$ cat config.mk
export PLATFORM = asap7
export DESIGN_NAME = alu_mdu_control
export DESIGN_NICKNAME = d
export VERILOG_FILES = /design/src/rtl/alu_mdu_control.sv
export SDC_FILE = /design/constraint.sdc
export NUM_CORES = 1
export LEC_CHECK = 0
export BUFFER_PORTS_ARGS = -buffer_cell BUFx2_ASAP7_75t_R
export CAP_MARGIN = 10
export CORE_MARGIN = 1
export CORE_UTILIZATION = 45
export CORNER = BC
export DETAILED_ROUTE_END_ITERATION = 10
export GPL_TIMING_DRIVEN = 0
export PLACE_DENSITY = 0.76
export SETUP_SLACK_MARGIN = 40.0
export SLEW_MARGIN = 20
export SYNTH_ARGS = -nofsm -noshare
export SYNTH_HDL_FRONTEND = slang
export SYNTH_SLANG_ARGS = --single-unit
$ cat constraint.sdc
# times in ps, capacitances in fF
create_clock -name Clk -period 380 [get_ports Clk]
set_input_delay 19 -clock Clk [delete_from_list [all_inputs] [get_ports Clk]]
set_output_delay 19 -clock Clk [all_outputs]
set_load 0.5 [all_outputs]
$ cat src/rtl/alu_mdu_control.sv
// EX-stage ALU/MDU control: combinational ALU/result-select decode plus a
// start/run/done sequencer for iterative MULTU/DIVU with stall, commit and abort.
module alu_mdu_control #(
    parameter int WIDTH       = 32,
    parameter bit SUPPORT_DIV = 1'b1,
    localparam int CNT_W      = $clog2(WIDTH + 1)
) (
    input  logic             Clk,
    input  logic             Reset,
    input  logic [1:0]       ALUOp,
    input  logic [5:0]       Funct,
    input  logic             Valid,
    input  logic             Kill,
    output logic [2:0]       ALUOperation,
    output logic [1:0]       Sel,
    output logic [5:0]       MDUOperation,
    output logic             MDUStart,
    output logic             HiLoWrite,
    output logic             Stall,
    output logic             Busy,
    output logic [CNT_W-1:0] Count
);

    localparam logic [2:0] ALU_ADD = 3'b010;
    localparam logic [2:0] ALU_SUB = 3'b110;
    localparam logic [2:0] ALU_AND = 3'b000;
    localparam logic [2:0] ALU_OR  = 3'b001;
    localparam logic [2:0] ALU_SLT = 3'b111;
    localparam logic [2:0] ALU_SRL = 3'b011;

    localparam logic [5:0] FN_ADD   = 6'b100000;
    localparam logic [5:0] FN_SUB   = 6'b100010;
    localparam logic [5:0] FN_AND   = 6'b100100;
    localparam logic [5:0] FN_OR    = 6'b100101;
    localparam logic [5:0] FN_SLT   = 6'b101010;
    localparam logic [5:0] FN_SRL   = 6'b000010;
    localparam logic [5:0] FN_MFHI  = 6'b010000;
    localparam logic [5:0] FN_MFLO  = 6'b010010;
    localparam logic [5:0] FN_MULTU = 6'b011001;
    localparam logic [5:0] FN_DIVU  = 6'b011011;
    localparam logic [5:0] OP_HILO  = 6'b111111;

    localparam logic [CNT_W-1:0] CNT_LAST = CNT_W'(WIDTH - 1);

    typedef enum logic [1:0] {
        ST_IDLE = 2'b00,
        ST_RUN  = 2'b01,
        ST_DONE = 2'b10
    } state_t;

    state_t           state_r, state_nxt_s;
    logic [CNT_W-1:0] count_r, count_nxt_s;
    logic [5:0]       mdu_op_r, mdu_op_nxt_s;
    logic [2:0]       alu_op_s;
    logic [1:0]       sel_s;
    logic             is_mdu_s, start_s;
    logic             mdu_start_s, stall_fsm_s, hlw_fsm_s;

    assign is_mdu_s = (Funct == FN_MULTU) || ((SUPPORT_DIV != 1'b0) && (Funct == FN_DIVU));
    assign start_s  = Valid && (ALUOp == 2'b10) && is_mdu_s && !Kill;

    // ALU operation and result-select decode
    always_comb begin
        alu_op_s = 3'bxxx;
        sel_s    = 2'b00;
        case (ALUOp)
            2'b00: alu_op_s = ALU_ADD;
            2'b01: alu_op_s = ALU_SUB;
            2'b10: begin
                case (Funct)
                    FN_ADD:   alu_op_s = ALU_ADD;
                    FN_SUB:   alu_op_s = ALU_SUB;
                    FN_AND:   alu_op_s = ALU_AND;
                    FN_OR:    alu_op_s = ALU_OR;
                    FN_SLT:   alu_op_s = ALU_SLT;
                    FN_SRL:   alu_op_s = ALU_SRL;
                    FN_MULTU: alu_op_s = ALU_ADD;
                    FN_MFHI: begin
                        alu_op_s = ALU_ADD;
                        sel_s    = 2'b01;
                    end
                    FN_MFLO: begin
                        alu_op_s = ALU_ADD;
                        sel_s    = 2'b10;
                    end
                    FN_DIVU: begin
                        if (SUPPORT_DIV != 1'b0) begin
                            alu_op_s = ALU_ADD;
                        end else begin
                            alu_op_s = 3'bxxx;
                        end
                    end
                    default: alu_op_s = 3'bxxx;
                endcase
            end
            default: alu_op_s = 3'bxxx;
        endcase
    end

    // Sequencer next-state, counter and latched-operation logic
    always_comb begin
        state_nxt_s  = state_r;
        count_nxt_s  = count_r;
        mdu_op_nxt_s = mdu_op_r;
        mdu_start_s  = 1'b0;
        stall_fsm_s  = 1'b0;
        hlw_fsm_s    = 1'b0;
        case (state_r)
            ST_IDLE: begin
                count_nxt_s = '0;
                if (start_s) begin
                    mdu_start_s  = 1'b1;
                    stall_fsm_s  = 1'b1;
                    state_nxt_s  = ST_RUN;
                    mdu_op_nxt_s = Funct;
                end else begin
                    mdu_op_nxt_s = 6'b000000;
                end
            end
            ST_RUN: begin
                stall_fsm_s = 1'b1;
                if (Kill) begin
                    state_nxt_s  = ST_IDLE;
                    count_nxt_s  = '0;
                    mdu_op_nxt_s = 6'b000000;
                end else begin
                    count_nxt_s = count_r + CNT_W'(1);
                    if (count_r == CNT_LAST) begin
                        state_nxt_s  = ST_DONE;
                        mdu_op_nxt_s = OP_HILO;
                    end else begin
                        state_nxt_s = ST_RUN;
                    end
                end
            end
            ST_DONE: begin
                // The MULTU/DIVU leaving EX here must not retrigger, so no start check.
                hlw_fsm_s    = 1'b1;
                state_nxt_s  = ST_IDLE;
                count_nxt_s  = '0;
                mdu_op_nxt_s = 6'b000000;
            end
            default: begin
                state_nxt_s  = ST_IDLE;
                count_nxt_s  = '0;
                mdu_op_nxt_s = 6'b000000;
            end
        endcase
    end

    // Sequencer state registers
    always_ff @(posedge Clk or posedge Reset) begin
        if (Reset) begin
            state_r  <= ST_IDLE;
            count_r  <= '0;
            mdu_op_r <= 6'b000000;
        end else begin
            state_r  <= state_nxt_s;
            count_r  <= count_nxt_s;
            mdu_op_r <= mdu_op_nxt_s;
        end
    end

    // Kill and Reset both mask the pulses immediately, not one edge later.
    assign ALUOperation = alu_op_s;
    assign Sel          = sel_s;
    assign MDUOperation = mdu_op_r;
    assign MDUStart     = mdu_start_s && !Reset;
    assign Stall        = stall_fsm_s && !Kill && !Reset;
    assign HiLoWrite    = hlw_fsm_s && !Kill && !Reset;
    assign Busy         = (state_r != ST_IDLE);
    assign Count        = count_r;

endmodule

$ cat asap7_excerpts/config.mk
# From asap7/config.mk (excerpt)
# A value set with ?= is a default, which the design's own settings replace.
export DONT_USE_CELLS          = *x1p*_ASAP7* *xp*_ASAP7*
export DONT_USE_CELLS          += SDF* ICG*
export IO_PLACER_H             ?= M4
export IO_PLACER_V             ?= M5
export MIN_ROUTING_LAYER       ?= M2
export MIN_CLK_ROUTING_LAYER   ?= M4
export MAX_ROUTING_LAYER       ?= M7
$ cat asap7_excerpts/tech.lef
# From asap7/lef/asap7_tech_1x_201209.lef (excerpt)
LAYER M1
  TYPE ROUTING ;
  DIRECTION VERTICAL ;
  PITCH 0.036 ;
  WIDTH 0.018 ;
END M1
LAYER M2
  TYPE ROUTING ;
  DIRECTION HORIZONTAL ;
  WIDTH 0.018 ;
  PITCH 0.045 0.036 ;
END M2
LAYER M3
  TYPE ROUTING ;
  DIRECTION VERTICAL ;
  PITCH 0.036 ;
  WIDTH 0.018 ;
END M3
LAYER M4
  TYPE ROUTING ;
  DIRECTION HORIZONTAL ;
  PITCH 0.048 ;
  WIDTH 0.024 ;
END M4
LAYER M5
  TYPE ROUTING ;
  DIRECTION VERTICAL ;
  PITCH 0.048 ;
  WIDTH 0.024 ;
END M5
LAYER M6
  TYPE ROUTING ;
  DIRECTION HORIZONTAL ;
  PITCH 0.064 ;
  WIDTH 0.032 ;
END M6
LAYER M7
  TYPE ROUTING ;
  DIRECTION VERTICAL ;
  PITCH 0.064 ;
  WIDTH 0.032 ;
  TYPE ROUTING ;
  DIRECTION VERTICAL ;
END M7
# From asap7/lef/asap7sc7p5t_28_R_1x_220121a.lef (excerpt)
SITE asap7sc7p5t
  CLASS CORE ;
  SIZE 0.054 BY 0.270 ;
END asap7sc7p5t
$ cat asap7_excerpts/setRC.tcl
# From asap7/setRC.tcl (excerpt)
# Resistance in kohm and capacitance in fF, per um of wire. Final timing uses extracted values instead.
set_layer_rc -layer M2 -resistance 4.62311E-02 -capacitance 1.84542E-01
set_layer_rc -layer M3 -resistance 3.63251E-02 -capacitance 1.53955E-01
set_layer_rc -layer M4 -resistance 2.03083E-02 -capacitance 1.89434E-01
set_layer_rc -layer M5 -resistance 1.93005E-02 -capacitance 1.71593E-01
set_layer_rc -layer M6 -resistance 1.18619E-02 -capacitance 1.76146E-01
set_layer_rc -layer M7 -resistance 1.25311E-02 -capacitance 1.47030E-01
set_wire_rc -signal -resistance 3.23151E-02 -capacitance 1.73323E-01
set_wire_rc -clock -resistance 5.13971E-02 -capacitance 1.44549E-01
$ cat asap7_excerpts/cells.lib
/* An excerpt, not the whole library; the values are those that the flow read. Cells: for some kinds
   of gate, the type with the most total area after synthesis of the first run. Some cells of the
   worst setup path after synthesis of the first run are included. Some of that path's arcs have
   their delay table, in full. Of an arc's conditions, only those that set its delay on the path are
   kept. Further tables are examples, with their first few index points only. Units and nominal
   conditions, the same in each file, are given once. Other cells, attributes and tables are
   omitted. */
/* asap7/lib/NLDM/asap7sc7p5t_INVBUF_RVT_FF_nldm_220122.lib.gz */
library (asap7sc7p5t_INVBUF_RVT_FF_nldm_211120) {
  delay_model : table_lookup;
  capacitive_load_unit (1,ff);
  leakage_power_unit : "1pW";
  time_unit : "1ps";
  voltage_unit : "1V";
  nom_temperature : 0;
  nom_voltage : 0.77;
  operating_conditions (PVT_0P77V_0C) {
    process : 1;
    temperature : 0;
    voltage : 0.77;
  }
  lu_table_template (delay_template_7x7_x1) {
    variable_1 : input_net_transition;
    variable_2 : total_output_net_capacitance;
  }
  power_lut_template (power_template_7x7_x1) {
    variable_1 : input_transition_time;
    variable_2 : total_output_net_capacitance;
  }
  cell (BUFx6f_ASAP7_75t_R) {
    area : 0.1458;
    pin (Y) {
      direction : output;
      function : "A";
      max_capacitance : 184.32;
      timing () {
        related_pin : "A";
        timing_sense : positive_unate;
        timing_type : combinational;
        cell_fall (delay_template_7x7_x1) {
          index_1 ("5, 10, 20, 40, 80, 160, 320");
          index_2 ("2.88, 5.76, 11.52, 23.04, 46.08, 92.16, 184.32");
          values ( \
            "11.6621, 13.293, 16.0337, 20.8956, 30.1405, 48.369, 84.7359", \
            "13.3651, 14.9841, 17.745, 22.5971, 31.841, 50.0699, 86.4332", \
            "16.4406, 18.0847, 20.795, 25.6444, 34.9128, 53.1437, 89.5148", \
            "20.8547, 22.59, 25.426, 30.38, 39.6808, 57.9089, 94.2168", \
            "27.0463, 28.9333, 31.9833, 37.1106, 46.4456, 64.7215, 101.006", \
            "35.7222, 37.8226, 41.1084, 46.4533, 55.8543, 74.0139, 110.301", \
            "48.2373, 50.5824, 54.2681, 60.1279, 69.7688, 87.9994, 124.265" \
          );
        }
      }
    }
    pin (A) {
      direction : input;
      capacitance : 1.33316;
      rise_capacitance : 1.33316;
      fall_capacitance : 1.32962;
    }
  }
  cell (INVx1_ASAP7_75t_R) {
    area : 0.04374;
    leakage_power () {
      value : 32.6162;
    }
    pin (Y) {
      direction : output;
      function : "!A";
      max_capacitance : 46.08;
      internal_power () {
        related_pin : "A";
        rise_power (power_template_7x7_x1) {
          index_1 ("5, 10");
          index_2 ("0.72, 1.44, 2.88");
          values ( \
            "0.156114, 0.160783, 0.164614", \
            "0.150311, 0.153121, 0.155965" \
          );
        }
      }
    }
    pin (A) {
      direction : input;
      capacitance : 0.683716;
      rise_capacitance : 0.683678;
      fall_capacitance : 0.683716;
    }
  }
}
/* asap7/lib/NLDM/asap7sc7p5t_OA_RVT_FF_nldm_211120.lib.gz */
library (asap7sc7p5t_OA_RVT_FF_nldm_211120) {
  lu_table_template (delay_template_7x7_x1) {
    variable_1 : input_net_transition;
    variable_2 : total_output_net_capacitance;
  }
  cell (OA22x2_ASAP7_75t_R) {
    area : 0.1458;
    pin (Y) {
      direction : output;
      function : "(A1 * B1) + (A1 * B2) + (A2 * B1) + (A2 * B2)";
      max_capacitance : 92.16;
      timing () {
        related_pin : "B1";
        timing_sense : positive_unate;
        timing_type : combinational;
        when : "(A1 * !A2 * !B2)";
        cell_rise (delay_template_7x7_x1) {
          index_1 ("5, 10, 20, 40, 80, 160, 320");
          index_2 ("1.44, 2.88, 5.76, 11.52, 23.04, 46.08, 92.16");
          values ( \
            "16.8608, 19.4098, 23.8008, 31.7477, 47.0563, 77.4054, 137.966", \
            "17.8633, 20.4267, 24.8035, 32.7521, 48.0689, 78.4126, 138.974", \
            "19.8307, 22.3707, 26.731, 34.6811, 49.9886, 80.3362, 140.895", \
            "22.8545, 25.4623, 29.9362, 37.8866, 53.2325, 83.5702, 144.135", \
            "27.2043, 29.8854, 34.3853, 42.4588, 57.8235, 88.1941, 148.771", \
            "32.6927, 35.5331, 40.1448, 48.3596, 63.6548, 94.0844, 154.712", \
            "39.1794, 42.4261, 47.3934, 55.7042, 71.2705, 101.596, 162.205" \
          );
        }
      }
    }
    pin (A1) {
      direction : input;
      capacitance : 0.610814;
      rise_capacitance : 0.603169;
      fall_capacitance : 0.610814;
    }
    pin (A2) {
      direction : input;
      capacitance : 0.649591;
      rise_capacitance : 0.649288;
      fall_capacitance : 0.649591;
    }
    pin (B1) {
      direction : input;
      capacitance : 0.563203;
      rise_capacitance : 0.563203;
      fall_capacitance : 0.562858;
    }
    pin (B2) {
      direction : input;
      capacitance : 0.618206;
      rise_capacitance : 0.618206;
      fall_capacitance : 0.611621;
    }
  }
}
/* asap7/lib/NLDM/asap7sc7p5t_SIMPLE_RVT_FF_nldm_211120.lib.gz */
library (asap7sc7p5t_SIMPLE_RVT_FF_nldm_250407) {
  lu_table_template (delay_template_7x7) {
    variable_1 : input_net_transition;
    variable_2 : total_output_net_capacitance;
  }
  cell (AND3x1_ASAP7_75t_R) {
    area : 0.08748;
    cell_leakage_power : 64.4823;
    leakage_power () {
      value : 64.4823;
    }
    pin (Y) {
      direction : output;
      function : "(A * B * C)";
      max_capacitance : 46.08;
    }
    pin (A) {
      direction : input;
      capacitance : 0.653322;
      rise_capacitance : 0.652422;
      fall_capacitance : 0.653322;
    }
    pin (B) {
      direction : input;
      capacitance : 0.612447;
      rise_capacitance : 0.612447;
      fall_capacitance : 0.601276;
    }
    pin (C) {
      direction : input;
      capacitance : 0.645417;
      rise_capacitance : 0.645417;
      fall_capacitance : 0.633478;
    }
  }
  cell (NAND2x1_ASAP7_75t_R) {
    area : 0.08748;
    cell_leakage_power : 73.0228;
    leakage_power () {
      value : 73.0228;
    }
    pin (Y) {
      direction : output;
      function : "(!A) + (!B)";
      max_capacitance : 46.08;
    }
    pin (A) {
      direction : input;
      capacitance : 1.07898;
      rise_capacitance : 1.07898;
      fall_capacitance : 1.04531;
    }
    pin (B) {
      direction : input;
      capacitance : 1.08055;
      rise_capacitance : 1.07894;
      fall_capacitance : 1.08055;
    }
  }
  cell (OR2x2_ASAP7_75t_R) {
    area : 0.08748;
    pin (Y) {
      direction : output;
      function : "(A) + (B)";
      max_capacitance : 92.16;
      timing () {
        related_pin : "B";
        timing_sense : positive_unate;
        timing_type : combinational;
        cell_fall (delay_template_7x7) {
          index_1 ("5, 10, 20, 40, 80, 160, 320");
          index_2 ("1.44, 2.88, 5.76, 11.52, 23.04, 46.08, 92.16");
          values ( \
            "16.225, 18.6723, 22.7741, 29.9902, 43.6245, 70.4818, 124.008", \
            "17.7157, 20.1673, 24.2669, 31.485, 45.1278, 71.9987, 125.53", \
            "20.7449, 23.1828, 27.2918, 34.5244, 48.1613, 75.0262, 128.562", \
            "25.3558, 27.8826, 32.067, 39.4018, 53.0628, 79.912, 133.431", \
            "31.7211, 34.3749, 38.662, 46.0449, 59.873, 86.7579, 140.292", \
            "40.5492, 43.4688, 47.965, 55.4839, 69.2089, 96.2105, 149.902", \
            "53.1257, 56.3535, 61.3534, 69.1992, 83.0302, 109.82, 163.451" \
          );
        }
      }
    }
    pin (A) {
      direction : input;
      capacitance : 0.574119;
      rise_capacitance : 0.561511;
      fall_capacitance : 0.574119;
    }
    pin (B) {
      direction : input;
      capacitance : 0.572042;
      rise_capacitance : 0.572042;
      fall_capacitance : 0.571471;
    }
  }
  cell (OR4x1_ASAP7_75t_R) {
    area : 0.10206;
    cell_leakage_power : 68.2901;
    leakage_power () {
      value : 68.2901;
    }
    pin (Y) {
      direction : output;
      function : "(A) + (B) + (C) + (D)";
      max_capacitance : 46.08;
    }
    pin (A) {
      direction : input;
      capacitance : 0.65693;
      rise_capacitance : 0.65693;
      fall_capacitance : 0.65538;
    }
    pin (B) {
      direction : input;
      capacitance : 0.613645;
      rise_capacitance : 0.602144;
      fall_capacitance : 0.613645;
    }
    pin (C) {
      direction : input;
      capacitance : 0.612334;
      rise_capacitance : 0.599666;
      fall_capacitance : 0.612334;
    }
    pin (D) {
      direction : input;
      capacitance : 0.630443;
      rise_capacitance : 0.61667;
      fall_capacitance : 0.630443;
    }
  }
}
/* asap7/lib/NLDM/asap7sc7p5t_SEQ_RVT_FF_nldm_220123.lib */
library (asap7sc7p5t_SEQ_RVT_FF_nldm_220123) {
  power_lut_template (passive_power_template_7x1) {
    variable_1 : input_transition_time;
  }
  cell (DFFASRHQNx1_ASAP7_75t_R) {
    area : 0.37908;
    leakage_power () {
      value : 190.671;
    }
    pin (QN) {
      direction : output;
      function : "IQN";
      max_capacitance : 46.08;
    }
    pin (CLK) {
      direction : input;
      capacitance : 0.503152;
      rise_capacitance : 0.503152;
      fall_capacitance : 0.502958;
      internal_power () {
        when : "(!D * !RESETN * !SETN * !QN)";
        rise_power (passive_power_template_7x1) {
          index_1 ("5, 10, 20");
          values ( \
            "0.3345, 0.32966, 0.324972" \
          );
        }
      }
    }
    pin (D) {
      direction : input;
      capacitance : 0.623429;
      rise_capacitance : 0.623429;
      fall_capacitance : 0.620511;
    }
    pin (RESETN) {
      direction : input;
      capacitance : 0.802909;
      rise_capacitance : 0.802909;
      fall_capacitance : 0.800303;
    }
    pin (SETN) {
      direction : input;
      capacitance : 1.16446;
      rise_capacitance : 1.16211;
      fall_capacitance : 1.16446;
    }
    ff (IQN,IQNN) {
      clear : "!SETN";
      clocked_on : "CLK";
      next_state : "!D";
      preset : "!RESETN";
    }
  }
}
# The excerpt's cells in the synthesized netlist of the first run
[synth_cell_usage]
columns = ["lib_cell", "n", "area_um2"]
rows = [
  ["DFFASRHQNx1", 11, 4.170],
  ["INVx1", 23, 1.006],
  ["OR4x1", 5, 0.510],
  ["AND3x1", 5, 0.437],
  ["NAND2x1", 5, 0.437],
  ["BUFx6f", 1, 0.146],
  ["OA22x2", 1, 0.146],
  ["OR2x2", 1, 0.087],
  ["other types (17)", 32, 3.237],
  ["total", 84, 10.177],
]

# Cell delays on the worst setup path before layout of the first run
# Ideal clock, no wire load.
[synth_launch]
kind = "reg-to-reg"
launch_clock_arrival_ps = 0.0
[synth_path_arcs]
columns = ["lib_cell", "arc", "edge_in_out", "input_transition_ps", "fanout", "load_cap_fF", "arc_delay_ps", "out_arrival_ps"]
rows = [
  ["DFFASRHQNx1", "CLK to QN", "rise to fall", 0.0, 4, 2.82, 45.0, 45.0],
  ["OR5x1", "D to Y", "fall to fall", 26.5, 3, 2.31, 40.8, 85.8],
  ["OR2x2", "B to Y", "fall to fall", 19.8, 1, 1.33, 20.5, 106.3],
  ["BUFx6f", "A to Y", "fall to fall", 7.9, 6, 7.16, 14.9, 121.2],
  ["NAND2x2", "A to Y", "fall to rise", 9.5, 1, 0.56, 7.9, 129.2],
  ["OA22x2", "B1 to Y", "rise to rise", 7.7, 1, 0.62, 15.9, 145.1],
]
[synth_path_end]
arrival_time_ps = 145.1
t_required_ps = 365.3
slack_ps = 220.2

==> results of run 1 <==
## worst max path at each step
stage | startpoint | end
final | state_r[1] | Stall
after floorplan | Count[3] | MDUOperation[4]
after global routing | state_r[1] | Stall
after CTS | state_r[1] | Stall
after detailed placement | Count[3] | MDUOperation[4]
after global placement | Count[3] | MDUOperation[4]
## state kept, by name, indices dropped and copies added (netlist names)
signal        count
Count             6
state_r           2
MDUOperation      3
## power breakdown
part           switching [mW]  leakage (nW)  internal [mW]
combinational         0.00596          6.33        0.00409
sequential          0.0000360          1.09         0.0235
clock                  0.0142         0.174         0.0139
## synth_stat cells (all sizes together)
master,number,area [µm²]
OA22,1,0.1458
DFFASRHQN,11,4.170
OA211,1,0.1166
AND3,5,0.4374
NAND2,6,0.5832
OR2,2,0.2041
OR4,5,0.5103
XOR2,1,0.1604
TIEHI,1,0.04374
OA21,1,0.1021
XNOR2,1,0.1604
OR3,2,0.2187
AO21,4,0.3499
AND4,2,0.2041
AND2,3,0.2624
BUF,5,0.4520
NOR2,4,0.3499
INV,23,1.006
AOI21,3,0.3499
OR5,3,0.3499
## logic make-up after synthesis
family | synth area share [%]
compound gates | 10.46
xor+xnor | 3.152
buf+inv | 14.33
flops | 40.97
other cells | 0.4298
simple gates | 30.66
## critical path: cells and delay by family, from the launching register on
kind	cells	cell delay, ps
compound gates	1	20
buf+inv	2	23
flops	1	50
simple gates	2	48
## metrics by stage
step	setup WS (ps)	area (µm²)
final	189.4	14.23
after global routing	182.3	14.23
after CTS	188.9	14.23
after detailed placement	215.2	13.94
after global placement	215.9	13.94
after floorplan	220.2	10.61
## area by class of cell
class	count	area, µm²	area share, %
well taps	34	0.9914	6.967
multi-input cells	44	4.505	31.66
plain buffers	5	0.4520	3.176
flip-flops and latches	11	4.170	29.30
repair buffers	32	2.333	16.39
tie cells	11	0.4811	3.381
inverters	23	1.006	7.070
clock buffers	4	0.2916	2.049
## placed cells by master, fill, tap and decap left out, drive strengths merged
| master | n |
|---|---|
| AND2 | 3 |
| OA22 | 1 |
| OR5 | 3 |
| NOR2 | 4 |
| AND4 | 2 |
| AO21 | 4 |
| XNOR2 | 1 |
| OR4 | 5 |
| NAND2 | 6 |
| XOR2 | 1 |
| OR2 | 2 |
| TIEHI | 11 |
| DFFASRHQN | 11 |
| AOI21 | 3 |
| OA211 | 1 |
| AND3 | 5 |
| OA21 | 1 |
| BUF | 41 |
| OR3 | 2 |
| INV | 23 |
## layer usage
metal	vias to the layer above	global-route usage (%)	part of all wire [%]
M7	-	0	0
M6	0	0	0
M5	0	2.365	9.0
M4	24	3.850	11
M3	51	11.65	46
M2	444	11.00	33
M1	345	-	-
==> metrics.txt, run 1 <==
# TYPE chip_impl_metric gauge
chip_impl_info{name="outcome",value="complete, no violations"} 1
chip_impl_metric{name="vdd_ir_drop_max",unit="µV"} 1702
chip_impl_metric{name="antenna_cells_inserted",unit=""} 0
chip_impl_metric{name="tmin_final",unit="ps"} 190.6
chip_impl_metric{name="timing.reg2reg.setup_slack",unit="ps"} 213
chip_impl_metric{name="ant_nets",unit=""} 0
chip_impl_metric{name="report.power.total",unit="µW"} 61.72
chip_impl_metric{name="floorplan.initialDensity",unit="%"} 47.19
chip_impl_metric{name="die_area",unit="µm²"} 45.63
chip_impl_metric{name="cts_inserted_buffers",unit=""} 3
chip_impl_metric{name="die-width",unit="µm"} 6.755
chip_impl_metric{name="worst_clock_skew",unit="ps"} 1.575
chip_impl_info{name="critPathSlowestCell",value="DFFASRHQNx1_ASAP7_75t_R"} 1
chip_impl_info{name="r2r_end",value="MDUOperation[4]"} 1
chip_impl_metric{name="cts.hold.buffers_added",unit=""} 0
chip_impl_metric{name="clockBufferDepth",unit=""} 2
chip_impl_metric{name="synth_unique_cells",unit=""} 25
chip_impl_metric{name="finalSetupTns",unit="ps"} 0
chip_impl_metric{name="htree_levels",unit=""} 1
chip_impl_metric{name="wl_m4",unit="µm"} 22
chip_impl_info{name="rsz0062_at_grt",value="false"} 1
chip_impl_metric{name="vias",unit=""} 864
chip_impl_metric{name="grt_start_max_net_pins",unit=""} 14
chip_impl_metric{name="io_buffer_count",unit=""} 32
chip_impl_metric{name="finalSetupViolCount",unit=""} 0
chip_impl_metric{name="slew_viol_final",unit=""} 0
chip_impl_info{name="worst_setup_path_start_kind",value="register"} 1
chip_impl_metric{name="core",unit="µm²"} 21.56
chip_impl_metric{name="maxCapViolations",unit=""} 0
chip_impl_metric{name="yosysWarningCount",unit=""} 1
chip_impl_metric{name="layout.cells.non_filler",unit=""} 164
chip_impl_metric{name="drive_gt1_share",unit="%"} 40.77
chip_impl_metric{name="required",unit="ps"} 361
chip_impl_metric{name="fillCellCount",unit=""} 117
chip_impl_metric{name="worst-endpoint-arrival",unit="ps"} 172
chip_impl_info{name="cp_cell_sequence",value="INVx1 -> OR5x1 -> NOR2x1 -> OA21x2 -> BUFx2"} 1
chip_impl_metric{name="drt-wirelength-per-cell",unit="µm"} 1.226
chip_impl_metric{name="whs",unit="ps"} 5.361
chip_impl_metric{name="ff2ff_path_depth",unit=""} 5
chip_impl_metric{name="cts_repair_resize_count",unit=""} 0
chip_impl_metric{name="detail_route.drc_violations",unit=""} 0
chip_impl_metric{name="postRouteWirelength",unit="µm"} 201
chip_impl_info{name="buffer_cell_driving_the_clock_tree_root",value="BUFx2_ASAP7_75t_R"} 1
chip_impl_metric{name="hold_viol_final",unit=""} 0
chip_impl_metric{name="worstMarginPinSlew",unit="ps"} 75.62
chip_impl_metric{name="synth-seq-area-share",unit="%"} 40.97
chip_impl_metric{name="detailedRoute.firstPassIterationCount",unit=""} 2
chip_impl_info{name="criticalPathCategory",value="register to output pin"} 1
chip_impl_metric{name="final_min_period_over_clock_period",unit="%"} 50.16
chip_impl_metric{name="core.rowCount",unit=""} 17
chip_impl_metric{name="syn-cell-area",unit="µm²"} 10.18
chip_impl_info{name="tritoncts",value="done"} 1
chip_impl_metric{name="max_clock_freq",unit="GHz"} 5.247
chip_impl_metric{name="io_pins",unit=""} 33
chip_impl_metric{name="post_drt_via_cell_ratio",unit=""} 5.268
chip_impl_metric{name="area_growth_syn_to_fin",unit="%"} 39.83
chip_impl_info{name="cp-end-kind",value="output pin"} 1
chip_impl_metric{name="post_cts_repair_setup_buffers",unit=""} 0
chip_impl_metric{name="timing.critical_path.slowest_cell_delay",unit="ps"} 50
chip_impl_metric{name="detail_route.wirelength.m2",unit="µm"} 67
chip_impl_metric{name="die_h",unit="µm"} 6.755
chip_impl_metric{name="gpl.final_weighted_congestion",unit=""} 0.4717
chip_impl_metric{name="total_leakage_power",unit="nW"} 7.599
chip_impl_metric{name="yosys_register_bits",unit=""} 11
chip_impl_info{name="hp-class",value="input pin to async pin"} 1
chip_impl_metric{name="wire_length_of_the_first_global_routing_pass",unit="µm"} 335
chip_impl_metric{name="globalRouteOverflowTotal",unit=""} 0
chip_impl_info{name="rr_startpoint",value="Count[3]"} 1
chip_impl_metric{name="max_slew_headroom_at_the_worst_pin",unit="%"} 76.37
chip_impl_metric{name="first_global_vias",unit=""} 866
chip_impl_metric{name="syn_area_per_cell",unit="µm²"} 0.1212
chip_impl_metric{name="nets",unit=""} 143
chip_impl_metric{name="detailedRoute.firstIterationViolations",unit=""} 12
chip_impl_metric{name="place_inst",unit=""} 160
chip_impl_metric{name="power_density",unit="nW/µm²"} 4337
chip_impl_metric{name="grt_usage",unit="%"} 5.858
chip_impl_metric{name="clk_latency",unit="ps"} 29
chip_impl_metric{name="detailroute.wirelength.m3",unit="µm"} 93
chip_impl_metric{name="clkSinkCount",unit=""} 11
chip_impl_metric{name="syn-instance-count",unit=""} 84
chip_impl_metric{name="fin_util",unit="%"} 65.99
chip_impl_metric{name="clkSlewWorstSetupHoldPaths",unit="ps"} 14
chip_impl_metric{name="worstPathMaxFanout",unit=""} 5
chip_impl_metric{name="dpl.hpwl",unit="µm"} 166.8
Power figures use the tool's default switching activity.
==> run 2: changes to the inputs <==
==> constraint.sdc (replaced) <==
# times in ps, capacitances in fF
create_clock -name Clk -period 200 [get_ports Clk]
set_input_delay 10 -clock Clk [delete_from_list [all_inputs] [get_ports Clk]]
set_output_delay 10 -clock Clk [all_outputs]
set_load 0.5 [all_outputs]
==> metrics.txt, run 2 (synthesis results as in run 1) <==
# TYPE chip_impl_metric gauge
chip_impl_metric{name="cts_inserted_buffers",unit=""} 3
chip_impl_metric{name="required",unit="ps"} 190
chip_impl_metric{name="tmin_final",unit="ps"} 174.6
chip_impl_metric{name="netSwitchingPower",unit="µW"} 38.39
chip_impl_metric{name="grt_usage",unit="%"} 6.329
chip_impl_metric{name="grt_start_max_net_pins",unit=""} 14
chip_impl_metric{name="wl_m4",unit="µm"} 20
chip_impl_metric{name="finalSetupTns",unit="ps"} 0
chip_impl_metric{name="area_growth_syn_to_fin",unit="%"} 50.28
chip_impl_metric{name="detailedRoute.firstIterationViolations",unit=""} 15
chip_impl_metric{name="drt-wirelength-per-cell",unit="µm"} 1.239
chip_impl_metric{name="htree_levels",unit=""} 1
chip_impl_metric{name="wire_length_of_the_first_global_routing_pass",unit="µm"} 361
chip_impl_info{name="dr_top_layer",value="M5"} 1
chip_impl_info{name="most-common-layout-cells",value="BUFx2_ASAP7_75t_R, INVx1_ASAP7_75t_R, BUFx3_ASAP7_75t_R"} 1
chip_impl_metric{name="vias",unit=""} 904
chip_impl_metric{name="nets",unit=""} 155
chip_impl_metric{name="post_drt_via_cell_ratio",unit=""} 5.136
chip_impl_metric{name="seq_power_share",unit="%"} 37.8
chip_impl_metric{name="worstPathMaxFanout",unit=""} 5
chip_impl_metric{name="die-width",unit="µm"} 6.755
chip_impl_metric{name="maxCapViolations",unit=""} 0
chip_impl_metric{name="io_buffer_count",unit=""} 32
chip_impl_metric{name="report.power.total",unit="µW"} 118.1
chip_impl_metric{name="core.rowCount",unit=""} 17
chip_impl_metric{name="io_pins",unit=""} 33
chip_impl_metric{name="drive_gt1_share",unit="%"} 46.48
chip_impl_metric{name="netSwitchingFraction",unit="%"} 32.50
chip_impl_metric{name="postRouteWirelength",unit="µm"} 218
chip_impl_info{name="tritoncts",value="done"} 1
chip_impl_metric{name="detail_route.drc_violations",unit=""} 0
chip_impl_info{name="buffer_cell_driving_the_clock_tree_root",value="BUFx2_ASAP7_75t_R"} 1
chip_impl_metric{name="hold_depth",unit=""} 3
chip_impl_metric{name="final_min_period_over_clock_period",unit="%"} 87.31
chip_impl_metric{name="detail_route.wirelength.m2",unit="µm"} 74
chip_impl_info{name="hp-class",value="input pin to register"} 1
chip_impl_metric{name="comb_power_share",unit="%"} 17.1
chip_impl_info{name="cp-end-kind",value="output pin"} 1
chip_impl_metric{name="antenna_cells_inserted",unit=""} 0
chip_impl_metric{name="floorplan.initialDensity",unit="%"} 47.19
chip_impl_metric{name="power.clock.fraction",unit="%"} 45.0
chip_impl_metric{name="clkSlewWorstSetupHoldPaths",unit="ps"} 14
chip_impl_metric{name="vdd_ir_drop_max",unit="µV"} 3244
chip_impl_metric{name="largest_register_ffs",unit=""} 6
chip_impl_metric{name="gpl.final_weighted_congestion",unit=""} 0.4717
chip_impl_metric{name="finalSetupViolCount",unit=""} 0
chip_impl_metric{name="clkSinkCount",unit=""} 11
chip_impl_metric{name="die_area",unit="µm²"} 45.63
chip_impl_metric{name="detailedRoute.firstPassIterationCount",unit=""} 3
chip_impl_metric{name="pre_cts_slack",unit="ps"} 35.15
chip_impl_metric{name="worstMarginPinSlew",unit="ps"} 74.32
chip_impl_metric{name="fin_util",unit="%"} 70.93
chip_impl_metric{name="die_h",unit="µm"} 6.755
chip_impl_info{name="outcome",value="complete, no violations"} 1
chip_impl_metric{name="p_int",unit="µW"} 79.71
chip_impl_metric{name="clockBufferDepth",unit=""} 2
chip_impl_metric{name="clk_latency",unit="ps"} 29
chip_impl_metric{name="total_leakage_power",unit="nW"} 9.286
chip_impl_info{name="commonest_non_fill_non_tap_cell_in_the_layout",value="BUFx2_ASAP7_75t_R"} 1
chip_impl_metric{name="ff2ff_path_depth",unit=""} 5
chip_impl_metric{name="post-route-worst-setup-slack",unit="ps"} 25.39
chip_impl_metric{name="max_slew_headroom_at_the_worst_pin",unit="%"} 76.77
chip_impl_metric{name="worst_clock_skew",unit="ps"} 1.481
chip_impl_info{name="criticalPathCategory",value="register to output pin"} 1
chip_impl_metric{name="ant_nets",unit=""} 0
chip_impl_metric{name="detailroute.wirelength.m3",unit="µm"} 105
chip_impl_metric{name="fillCellCount",unit=""} 117
chip_impl_metric{name="hold_viol_final",unit=""} 0
chip_impl_metric{name="globalRouteOverflowTotal",unit=""} 0
chip_impl_metric{name="core",unit="µm²"} 21.56
chip_impl_info{name="worst_setup_path_start_kind",value="register"} 1
chip_impl_metric{name="first_global_vias",unit=""} 919
chip_impl_metric{name="worst-endpoint-arrival",unit="ps"} 165
chip_impl_metric{name="power_density",unit="nW/µm²"} 7722
chip_impl_metric{name="max_clock_freq",unit="GHz"} 5.727
chip_impl_info{name="rsz0062_at_grt",value="true"} 1
chip_impl_metric{name="slew_viol_final",unit=""} 0
chip_impl_metric{name="dpl.hpwl",unit="µm"} 166.8
## run 2: cell count changes in the layout (fill, tap and decap cells not counted), sizes merged
cell  delta
BUF     +12
## run 2: cell type report
cell class,count,area [µm²],share of cell area [%]
clock buffer,4,0.2916,1.907
inverter,23,1.021,6.673
multi-input combinational,44,4.505,29.46
timing repair buffer,44,3.383,22.12
buffer,5,0.4520,2.955
sequential,11,4.170,27.26
tie,11,0.4811,3.146
tap,34,0.9914,6.482
## run 2: worst paths after layout
path / endpoint / from / slack, ps
worst max-delay path: Stall / state_r[0] / 25
worst min-delay path: MDUOperation[5] / Kill / 5
worst max register to register: MDUOperation[4] / Count[4] / 42
worst min register to register: MDUOperation[5] / MDUOperation[5] / 39
max in group asynchronous: Count[0] / Reset / 177
min in group asynchronous: state_r[0] / Reset / 9
## run 2: per-stage QoR
step | cells | area, µm² | hold WS, ps
after detailed placement | 160 | 13.94 | 28.76
after global placement | 160 | 13.94 | 28.32
after global routing | 176 | 15.29 | 4.141
after floorplan | 94 | 10.61 | 11.59
after CTS | 173 | 15.00 | 4.628
final | 176 | 15.29 | 5.039
## run 2: timing repair
action	CTS	global route
gates resized for setup	1	2
setup buffers	7	3
setup endpoints to repair	4	4
hold buffers	2	0
endpoints found under the hold margin	12	0
pin swaps	0	4
## run 2: worst max-delay path: stages, from the launching register on
cell and delay (ps):
DFFASRHQNx1_ASAP7_75t_R 47, INVx2_ASAP7_75t_R 9, OR5x1_ASAP7_75t_R 31, NOR2x1_ASAP7_75t_R 16
OA21x2_ASAP7_75t_R 19, BUFx3_ASAP7_75t_R 12
## run 2: power groups by stage
stage,Clock [mW],Combinational (mW),Sequential (mW)
after global placement,0,0.0187,0.0459
after detailed placement,0,0.0190,0.0459
final,0.0532,0.0202,0.0447
after CTS,0.0537,0.0201,0.0447
after floorplan,0,0.00946,0.0459
after global routing,0.0565,0.0214,0.0446
## run 2: per-layer routing
metal  vias to the layer above  GRT usage (%)
M7                           -              0
M6                           0              0
M5                           0          2.365
M4                          24          3.465
M3                          51          13.11
M2                         460          12.06
M1                         369              -
==> run 3: changes to the inputs <==
--- a/config.mk
+++ b/config.mk
@@ -12,7 +12,7 @@
 export CORNER = BC
 export DETAILED_ROUTE_END_ITERATION = 10
 export GPL_TIMING_DRIVEN = 0
-export PLACE_DENSITY = 0.76
+export PLACE_DENSITY = 0.81
 export SETUP_SLACK_MARGIN = 40.0
 export SLEW_MARGIN = 20
 export SYNTH_ARGS = -nofsm -noshare
==> metrics.txt, run 3 (synthesis results as in run 1) <==
# TYPE chip_impl_metric gauge
chip_impl_metric{name="worst-endpoint-arrival",unit="ps"} 163
chip_impl_metric{name="detail_route.drc_violations",unit=""} 0
chip_impl_metric{name="power.clock.fraction",unit="%"} 45.4
chip_impl_metric{name="post-route-worst-setup-slack",unit="ps"} 27.37
chip_impl_info{name="outcome",value="complete, no violations"} 1
chip_impl_metric{name="report.power.total",unit="µW"} 119.0
chip_impl_metric{name="dpl.hpwl",unit="µm"} 171.7
chip_impl_metric{name="max_slew_headroom_at_the_worst_pin",unit="%"} 76.63
chip_impl_info{name="criticalPathCategory",value="register to output pin"} 1
chip_impl_metric{name="hold_depth",unit=""} 3
chip_impl_metric{name="io_buffer_count",unit=""} 32
chip_impl_metric{name="area_growth_syn_to_fin",unit="%"} 51.72
chip_impl_metric{name="detailedRoute.firstPassIterationCount",unit=""} 2
chip_impl_metric{name="core",unit="µm²"} 21.56
chip_impl_metric{name="total_leakage_power",unit="nW"} 9.493
chip_impl_info{name="rsz0062_at_grt",value="true"} 1
chip_impl_metric{name="drt-wirelength-per-cell",unit="µm"} 1.236
chip_impl_metric{name="core.rowCount",unit=""} 17
chip_impl_info{name="critPathSlowestCell",value="DFFASRHQNx1_ASAP7_75t_R"} 1
chip_impl_metric{name="first_global_vias",unit=""} 914
chip_impl_metric{name="maxCapViolations",unit=""} 0
chip_impl_metric{name="vias",unit=""} 932
chip_impl_metric{name="worst_clock_skew",unit="ps"} 1.991
chip_impl_info{name="tritoncts",value="done"} 1
chip_impl_metric{name="p_int",unit="µW"} 79.70
chip_impl_metric{name="power_density",unit="nW/µm²"} 7705
chip_impl_metric{name="ff2ff_path_depth",unit=""} 5
chip_impl_metric{name="required",unit="ps"} 190
chip_impl_metric{name="tmin_final",unit="ps"} 172.6
chip_impl_metric{name="globalRouteOverflowTotal",unit=""} 0
chip_impl_metric{name="clk_latency",unit="ps"} 30
chip_impl_info{name="buffer_cell_driving_the_clock_tree_root",value="BUFx2_ASAP7_75t_R"} 1
chip_impl_metric{name="nets",unit=""} 157
chip_impl_info{name="commonest_non_fill_non_tap_cell_in_the_layout",value="BUFx2_ASAP7_75t_R"} 1
chip_impl_metric{name="clkSinkCount",unit=""} 11
chip_impl_metric{name="die-width",unit="µm"} 6.755
chip_impl_metric{name="cts_inserted_buffers",unit=""} 3
chip_impl_metric{name="vdd_ir_drop_max",unit="µV"} 3470
chip_impl_metric{name="clockBufferDepth",unit=""} 2
chip_impl_metric{name="hold_viol_final",unit=""} 0
chip_impl_metric{name="pre_cts_slack",unit="ps"} 34.55
chip_impl_metric{name="wire_length_of_the_first_global_routing_pass",unit="µm"} 359
chip_impl_metric{name="fin_util",unit="%"} 71.60
chip_impl_metric{name="netSwitchingFraction",unit="%"} 33.00
chip_impl_metric{name="htree_levels",unit=""} 1
chip_impl_metric{name="layout.cells.non_filler",unit=""} 178
chip_impl_metric{name="final_min_period_over_clock_period",unit="%"} 86.31
chip_impl_info{name="most-common-layout-cells",value="BUFx2_ASAP7_75t_R, INVx1_ASAP7_75t_R, BUFx3_ASAP7_75t_R"} 1
chip_impl_metric{name="grt_usage",unit="%"} 6.414
chip_impl_metric{name="netSwitchingPower",unit="µW"} 39.26
chip_impl_metric{name="seq_power_share",unit="%"} 37.5
chip_impl_metric{name="place_inst",unit=""} 160
chip_impl_metric{name="antenna_cells_inserted",unit=""} 0
chip_impl_metric{name="timing.critical_path.slowest_cell_delay",unit="ps"} 44
chip_impl_metric{name="gpl.final_weighted_congestion",unit=""} 0.4920
chip_impl_metric{name="io_pins",unit=""} 33
chip_impl_metric{name="post_drt_via_cell_ratio",unit=""} 5.236
chip_impl_metric{name="worstPathMaxFanout",unit=""} 4
chip_impl_metric{name="finalSetupViolCount",unit=""} 0
chip_impl_info{name="cp_cell_sequence",value="INVx1 -> OR5x1 -> NOR2x1 -> OA21x2 -> BUFx2"} 1
chip_impl_info{name="cp-end-kind",value="output pin"} 1
chip_impl_metric{name="finalSetupTns",unit="ps"} 0
chip_impl_metric{name="clkSlewWorstSetupHoldPaths",unit="ps"} 15
chip_impl_metric{name="die_h",unit="µm"} 6.755
chip_impl_metric{name="slew_viol_final",unit=""} 0
chip_impl_info{name="worst_setup_path_start_kind",value="register"} 1
chip_impl_metric{name="floorplan.initialDensity",unit="%"} 47.19
chip_impl_metric{name="ant_nets",unit=""} 0
chip_impl_metric{name="die_area",unit="µm²"} 45.63
chip_impl_metric{name="detailedRoute.firstIterationViolations",unit=""} 18
chip_impl_metric{name="largest_register_ffs",unit=""} 6
chip_impl_metric{name="comb_power_share",unit="%"} 17.1
chip_impl_metric{name="grt_start_max_net_pins",unit=""} 14
chip_impl_metric{name="worstMarginPinSlew",unit="ps"} 74.80
chip_impl_metric{name="max_clock_freq",unit="GHz"} 5.793
chip_impl_metric{name="drive_gt1_share",unit="%"} 46.53
chip_impl_info{name="hp-class",value="input pin to register"} 1
chip_impl_metric{name="postRouteWirelength",unit="µm"} 220
run 3: metrics by stage:
step / area (µm²) / hold WS (ps)
2_1_floorplan: 10.61 / 11.59
3_3_place_gp: 13.94 / 28.15
3_5_place_dp: 13.94 / 28.30
4_1_cts: 15.27 / 4.983
5_1_grt: 15.44 / 4.951
6_report: 15.44 / 4.718
run 3: final cells by class:
| cell class | instances | area (µm²) |
|---|---|---|
| tie | 11 | 0.4811 |
| clock buffer | 4 | 0.2916 |
| buffer | 5 | 0.4520 |
| timing repair buffer | 46 | 3.543 |
| fill | 126 | 6.124 |
| multi-input combinational | 44 | 4.505 |
| sequential | 11 | 4.170 |
| tap | 34 | 0.9914 |
| inverter | 23 | 1.006 |
run 3: metal layers:
layer | part of all wire, % | wire length (µm) | vias to the layer above | global-route usage (%)
M7 | 0 | 0 | - | 0
M6 | 0 | 0 | 0 | 0
M5 | 6.4 | 14 | 0 | 2.365
M4 | 7.7 | 17 | 25 | 3.080
M3 | 50 | 109 | 62 | 13.70
M2 | 35 | 78 | 472 | 12.16
M1 | - | - | 373 | -
run 3: power groups by stage:
stage                     Combinational [mW]  Clock, mW  Sequential (mW)
after detailed placement              0.0190          0           0.0459
final                                 0.0203     0.0540           0.0446
after CTS                             0.0201     0.0537           0.0447
after global placement                0.0187          0           0.0459
after global routing                  0.0215     0.0567           0.0446
after floorplan                      0.00946          0           0.0459
run 3: worst paths after layout:
| check | from | endpoint | slack (ps) |
|---|---|---|---|
| max | state_r[0] | Stall | 27 |
| min | Kill | MDUOperation[5] | 5 |
| max reg2reg | Count[3] | MDUOperation[4] | 45 |
| min reg2reg | MDUOperation[5] | MDUOperation[5] | 39 |
| max in group asynchronous | Reset | Count[0] | 177 |
| min in group asynchronous | Reset | Count[4] | 8 |
run 3: timing repair:
item / CTS / global route
gates resized for setup: 1 / 0
hold buffers: 2 / 0
hold endpoints to repair: 12 / 0
endpoints found under the setup margin: 4 / 3
setup buffers: 10 / 2
pin swaps: 1 / 0
run 3: critical path: cells and delay by family (launching register included):
family / cells / cell delay (ps)
simple gates: 2 / 44
buf+inv: 2 / 25
compound gates: 1 / 19
flops: 1 / 44
